`config.mk`:
```
export PLATFORM = asap7
export DESIGN_NAME = layer_mean_ctrl
export DESIGN_NICKNAME = d
export VERILOG_FILES = /design/src/rtl/layer_mean_ctrl.sv
export SDC_FILE = /design/constraint.sdc
export NUM_CORES = 1
export LEC_CHECK = 0
export BUFFER_PORTS_ARGS = -buffer_cell BUFx2_ASAP7_75t_R
export CAP_MARGIN = 10
export CORE_UTILIZATION = 45
export CORNER = BC
export CTS_CLUSTER_DIAMETER = 8
export DETAILED_ROUTE_END_ITERATION = 10
export GPL_ROUTABILITY_DRIVEN = 0
export MAX_ROUTING_LAYER = M5
export PLACE_DENSITY = 0.66
export SLEW_MARGIN = 20
export SYNTH_ARGS = -nofsm -noshare
export SYNTH_HDL_FRONTEND = slang
export SYNTH_SLANG_ARGS = --single-unit
```
`constraint.sdc`:
```
# times in ps, capacitances in fF
create_clock -name clk -period 300 [get_ports clk]
set_input_delay 0 -clock clk [delete_from_list [all_inputs] [get_ports clk]]
set_output_delay 0 -clock clk [all_outputs]
set_load 0.5 [all_outputs]
```
`src/rtl/layer_mean_ctrl.sv`:
```
// layer_mean_ctrl: mean of one SIZE x SIZE tile of signed fixed-point elements.
// Elements stream in through a valid/ready handshake and are summed into a
// double-width accumulator. The sum is floor-divided by TILE with an
// arithmetic shift, and the result is held until the consumer takes it.
module layer_mean_ctrl #(
   parameter int IL   = 4,
   parameter int FL   = 16,
   parameter int SIZE = 4
) (
   input  logic             clk,
   input  logic             rst_n,
   input  logic             start,
   input  logic             in_valid,
   output logic             in_ready,
   input  logic [IL+FL-1:0] in_data,
   output logic             out_valid,
   input  logic             out_ready,
   output logic [IL+FL-1:0] out_mean,
   output logic             busy
);

   localparam int W    = IL + FL;
   localparam int AW   = 2 * W;
   localparam int TILE = SIZE * SIZE;
   localparam int SH   = $clog2(TILE);
   localparam int CW   = SH + 1;

   typedef enum logic [1:0] {
      IDLE  = 2'd0,
      ACCUM = 2'd1,
      DIV   = 2'd2,
      OUT   = 2'd3
   } state_t;

   state_t                state, state_nx;
   logic signed [AW-1:0]  acc;
   logic [CW-1:0]         cnt;
   logic [W-1:0]          mean_q;
   logic signed [AW-1:0]  elem_ext;
   logic                  accept;
   logic                  last_accept;

   // The element is widened with its sign bit so negative values sum correctly.
   assign elem_ext    = {{W{in_data[W-1]}}, in_data};
   assign accept      = (state == ACCUM) && in_valid;
   assign last_accept = accept && (cnt == CW'(TILE - 1));

   // Handshake and status outputs are pure decodes of the state register.
   assign in_ready  = (state == ACCUM);
   assign out_valid = (state == OUT);
   assign busy      = (state != IDLE);
   assign out_mean  = mean_q;

   // State register plus datapath: accumulate, count and latch the mean.
   always_ff @(posedge clk) begin
      // NOTE: every register here, including the accumulator, is cleared by the
      // synchronous reset so an aborted tile leaves nothing behind.
      if (!rst_n) begin
         state  <= IDLE;
         acc    <= '0;
         cnt    <= '0;
         mean_q <= '0;
      end else begin
         // NOTE: non-blocking assignments keep every register reading the
         // pre-edge value of its neighbours, independent of statement order.
         state <= state_nx;
         case (state)
            IDLE: begin
               if (start) begin
                  acc <= '0;
                  cnt <= '0;
               end
            end
            ACCUM: begin
               if (accept) begin
                  acc <= acc + elem_ext;
                  cnt <= cnt + CW'(1);
               end
            end
            DIV: begin
               // Arithmetic shift by log2(TILE) floors toward -inf; the
               // selected window is exactly the low W bits of acc >>> SH.
               mean_q <= acc[SH +: W];
            end
            default: begin
               mean_q <= mean_q;
            end
         endcase
      end
   end

   // Next-state logic; out_ready and start only matter in their own states.
   always_comb begin
      // NOTE: the default assignment first means no path leaves state_nx
      // unassigned, so no latch can be inferred.
      state_nx = state;
      case (state)
         IDLE:    if (start)       state_nx = ACCUM;
         ACCUM:   if (last_accept) state_nx = DIV;
         DIV:                      state_nx = OUT;
         OUT:     if (out_ready)   state_nx = IDLE;
         default:                  state_nx = IDLE;
      endcase
   end

endmodule

```
# == After elaboration in Yosys (flattened, before gate mapping) ==
# Cells that the tools add are included.
# classes
n_addsub,2
n_eq_ne,8
mux,10
reduce_logical,7
# ops
operator,n
$mux 40,2
$pmux 40 s2,1
$add 40x20->40,1
$mux 5,2
$pmux 5 s2,1
$pmux 2 s4,1
$mux 2,3
$ne 2x1->1 const B,3
$reduce_and 3->1,2
$add 5x1->5 const B,1
$eq 5x4->1 const B,1
$eq 2x2->1 const B,2
$reduce_bool 2->1,2
$eq 2x1->1 const B,1
$logic_and 1x1->1,2
$logic_not 2->1,1
$ne 2x2->1 const B,1
# word_totals
ff_bits,67
input_bits,25

# == Logic depth before layout (Yosys ltp) ==
# logic_depth
depth_word,5
mapped_depth,12
mapped_depth_nobuf,12

# == Worst setup path after synthesis ==
# OpenSTA, ideal clock, no wires.
# synth_timing
path_type,register -> register
from,register acc[0]
to,register acc[22]
setup_time_ps,10.3
arrival_ps,263.8
t_required_ps,289.7
setup_slack_ps,25.9
path_stages_with_launch,13
n_path_buf,0
synth_period_minus_slack_ps,274.1
cell_sequence,DFFHQNx1 -> INVx1 -> AND2x2 -> FAx1 -> INVx1 -> MAJx2 -> MAJx2 -> AO21x2 -> AO21x2 -> AO21x1 -> AO32x1 -> AND5x1 -> OR4x1
# synth_via
elab_chain_len,3
# synth_rtl
element,line_no,rtl
"start, declared",36,logic signed [AW-1:0] acc;
"start signal, assigned",76,acc <= acc + elem_ext;
$add 40x20->40,76,
$mux 40,75,if (accept) begin
$pmux 40 s2,67,case (state)
# No other way between the ends. The select of a mux whose other input is x is not followed.
# A chain may end at the register's enable or synchronous reset.

# == Worst setup path after layout ==
# Ends and elaborated chain as after synthesis.

==> flow_metrics.env <==
export IMPL_cts_sinks=51
export IMPL_vias=4590
export IMPL_synthArstFlopShare_pct=0
export IMPL_cp_cell_sequence="INVx1, AND2x2, FAx1, INVx1, MAJx2, MAJx2, AO21x2, AO21x2, AO21x1, AO32x1, AND5x1, OR4x1"
export IMPL_startpoint_type="register"
export IMPL_wl_m2_um=518
export IMPL_finalCritPeriodShare_pct=94.5
export IMPL_num_io_pins=48
export IMPL_syn_avg_cell_area_um2=0.115
export IMPL_wl_per_cell_um=2.00
export IMPL_area_growth_pct=11.5
export IMPL_worstSetupEndpointType="register"
export IMPL_vias_per_cell=7.15
export IMPL_p_sw_w=0.000227
export IMPL_core_um2=126
export IMPL_cts_root_buffer_cell="BUFx4"
export IMPL_timing_final_ws_setup_ps=16.6
export IMPL_worst_pin_slew_ps=108
export IMPL_rr_worst_depth=12
export IMPL_critical_path_required_ps=346
export IMPL_ys_seq_area_share_pct=25.5
export IMPL_drc=0
export IMPL_cts_buffers=5
export IMPL_nets=585
export IMPL_cp_max_fo=4
export IMPL_grt_usage_pct=11.7
export IMPL_synthDistinctLibCells=34
export IMPL_crit_path_max_incr_delay_ps=44
export IMPL_grt_max_degree=28
export IMPL_synthAdderAreaFrac_pct=2.60
export IMPL_report_final_slew_viol_count=0
export IMPL_die_w_um=13.4
export IMPL_crit_type="register to register"
export IMPL_synthCells=508
export IMPL_maxSlewHeadroom_pct=66.3
export IMPL_power_internal_w=0.000476
export IMPL_cp_slowest_cell="DFFHQNx1"
export IMPL_num_rows=41
export IMPL_io_buffers=47
export IMPL_synth_compound_area_share_pct=26.5
export IMPL_hold_ws_ps=1.98
export IMPL_leakage_nw=45.5
export IMPL_hold_path_startpoint="in_data[2]"
export IMPL_r2r_end="acc[22]$_SDFFE_PN0P_"
export IMPL_power_density_nw_per_um2=10800
export IMPL_grt_pass1_vias=4393
export IMPL_cp_arrival_ps=329
export IMPL_start_util_pct=46.5
export IMPL_mostFrequentLayoutCell="INVx1"
export IMPL_cts_max_level=2
export IMPL_hold_path_class="input port to register"
export IMPL_irDropWorstVdd_mv=4.14
export IMPL_clockBufferDepth=2
export IMPL_cp_startpoint="acc[0]$_SDFFE_PN0P_"
export IMPL_syn_area_um2=58.4
export IMPL_finalHoldViolCount=0
export IMPL_r2r_start="acc[0]$_SDFFE_PN0P_"
export IMPL_synthXorXnorAreaFrac_pct=8.59
export IMPL_r2r_slack_ps=17
export IMPL_clk_pin_slew_ps=22
export IMPL_m3WireLength_um=634
export IMPL_diodes=0
export IMPL_cp_buffers_inverters=2
export IMPL_drive_gt1_share_pct=42.3
export IMPL_final_core_util_pct=51.9
export IMPL_dpl_worst_slack_ps=13.9
export IMPL_dp_hpwl_um=984
export IMPL_cp_top_family="compound AO/OA/AOI/OAI gates"
export IMPL_fin_skew_ps=3.07
export IMPL_tns_ps=0
export IMPL_die_h_um=13.4
export IMPL_endpoint="acc[22]$_SDFFE_PN0P_"
export IMPL_synth_fp_nets=534
export IMPL_drt_iter0_markers=114
export IMPL_outcome="completed"
export IMPL_routed_wirelength_um=1290
export IMPL_yosys_area_share_simple_pct=28.3
export IMPL_final_cell_mix="71 x INVx1, 66 x BUFx2, 51 x DFFHQNx1, 46 x AND2x2, 41 x OA211x2"
export IMPL_synth_comb_area_leader="simple AND/OR/NAND/NOR gates"
export IMPL_p_clk_share_pct=25.7
export IMPL_wl_m4_um=107
export IMPL_yosysWarnings=1
export IMPL_dp_cells=615
export IMPL_cts_tree="built"
export IMPL_rsz0062_at_grt="false"
export IMPL_comb_power_share_pct=33.4
export IMPL_antenna_left=0
export IMPL_max_cap_violations=0
export IMPL_min_period_ps=283
export IMPL_synthFlopType="DFFHQNx1"
export IMPL_final_cells=642
export IMPL_cp_depth=12
export IMPL_drt_pre_antenna_iters=4
export IMPL_die_area_um2=179
export IMPL_fmax_mhz=3530
export IMPL_ys_ff_latch=51
export IMPL_setup_viol=0
export IMPL_pwr_share_seq_pct=40.9
export IMPL_switching_share_pct=32.3
export IMPL_grt_pass1_wl_um=2110
export IMPL_grt_ovfl_total=0
export IMPL_clk_latency_ps=46
power groups by stage:
stage               clock network (W)  logic (W)  registers (W)
global placement                    0   0.000227       0.000298
global route                 0.000192   0.000245       0.000289
detailed placement                  0   0.000228       0.000298
CTS                          0.000183   0.000234       0.000288
floorplan                           0   0.000201       0.000294
finish                       0.000181   0.000235       0.000288
logic make-up (layout without fill, tap and decap cells):
group,Yosys count,in the layout
DFF,51,51
xor gates and xnor gates,31,31
adders and majority gates,11,11
AOI/OAI and AO/OA,136,136
buffers and inverters,97,149
and+or+nand+nor,182,182
synthesized netlist by cell type, types with 6 or more instances:
cell	n	area share, %
OR3x1	33	4.9
OR2x2	9	1.3
BUFx2	25	3.1
AO32x1	7	1.4
AO22x1	6	1.3
NAND2x1	29	4.3
AND3x1	27	4.0
OA21x2	21	3.7
AND2x2	46	6.9
AO21x1	29	4.3
AOI21x1	10	2.0
NOR2x1	18	2.7
DFFHQNx1	51	25
MAJx2	10	2.2
XNOR2x2	23	6.3
OA211x2	41	8.2
AOI211x1	6	1.8
INVx1	71	5.3
OAI21x1	6	1.2
OR4x1	7	1.2
area by class of cell:
type / instances / area (um2)
fill: 698 / 60.4
multi-input combinational: 360 / 38.5
tap: 82 / 2.39
sequential: 51 / 14.9
clock buffer: 6 / 0.948
inverter: 71 / 3.11
clock inverter: 2 / 0.146
timing repair buffer: 70 / 5.16
sequential cells by signal (all words and copies together), names as in the netlist:
signal,flops
acc,24
out_mean,20
cnt,5
state,2
through the flow:
stage / power, W / instance area, um2
6_report: 0.000703 / 65.1
3_5_place_dp: 0.000526 / 62.7
4_1_cts: 0.000705 / 65.1
2_1_floorplan: 0.000496 / 58.4
5_1_grt: 0.000725 / 65.1
3_3_place_gp: 0.000525 / 62.7
tightest hold or removal path: cells and delay by family:
family | cells | cell delay [ps]
AOI/OAI and AO/OA | 2 | 29
xor gates and xnor gates | 1 | 18
buffers and inverters | 1 | 13
worst min-delay path by stage:
stage,cells after the start,end
floorplan,2,state[1]$_SDFFE_PN0P_
global placement,3,state[1]$_SDFFE_PN0P_
detailed placement,3,state[1]$_SDFFE_PN0P_
CTS,4,acc[2]$_SDFFE_PN0P_
global route,4,acc[2]$_SDFFE_PN0P_
finish,4,acc[2]$_SDFFE_PN0P_
what timing repair did:
item	CTS	global route
endpoints found under the hold margin	19	0
gates resized for setup	0	0
hold buffers	19	0
setup buffers	0	0
metal layers:
metal	track usage [%]	part of all wire (%)
M3	18.9	49
M7	-	0
M6	-	0
M4	2.21	8.3
M5	1.70	2.0
M2	20.8	40
No activity file was read; power rests on OpenSTA's default activity.
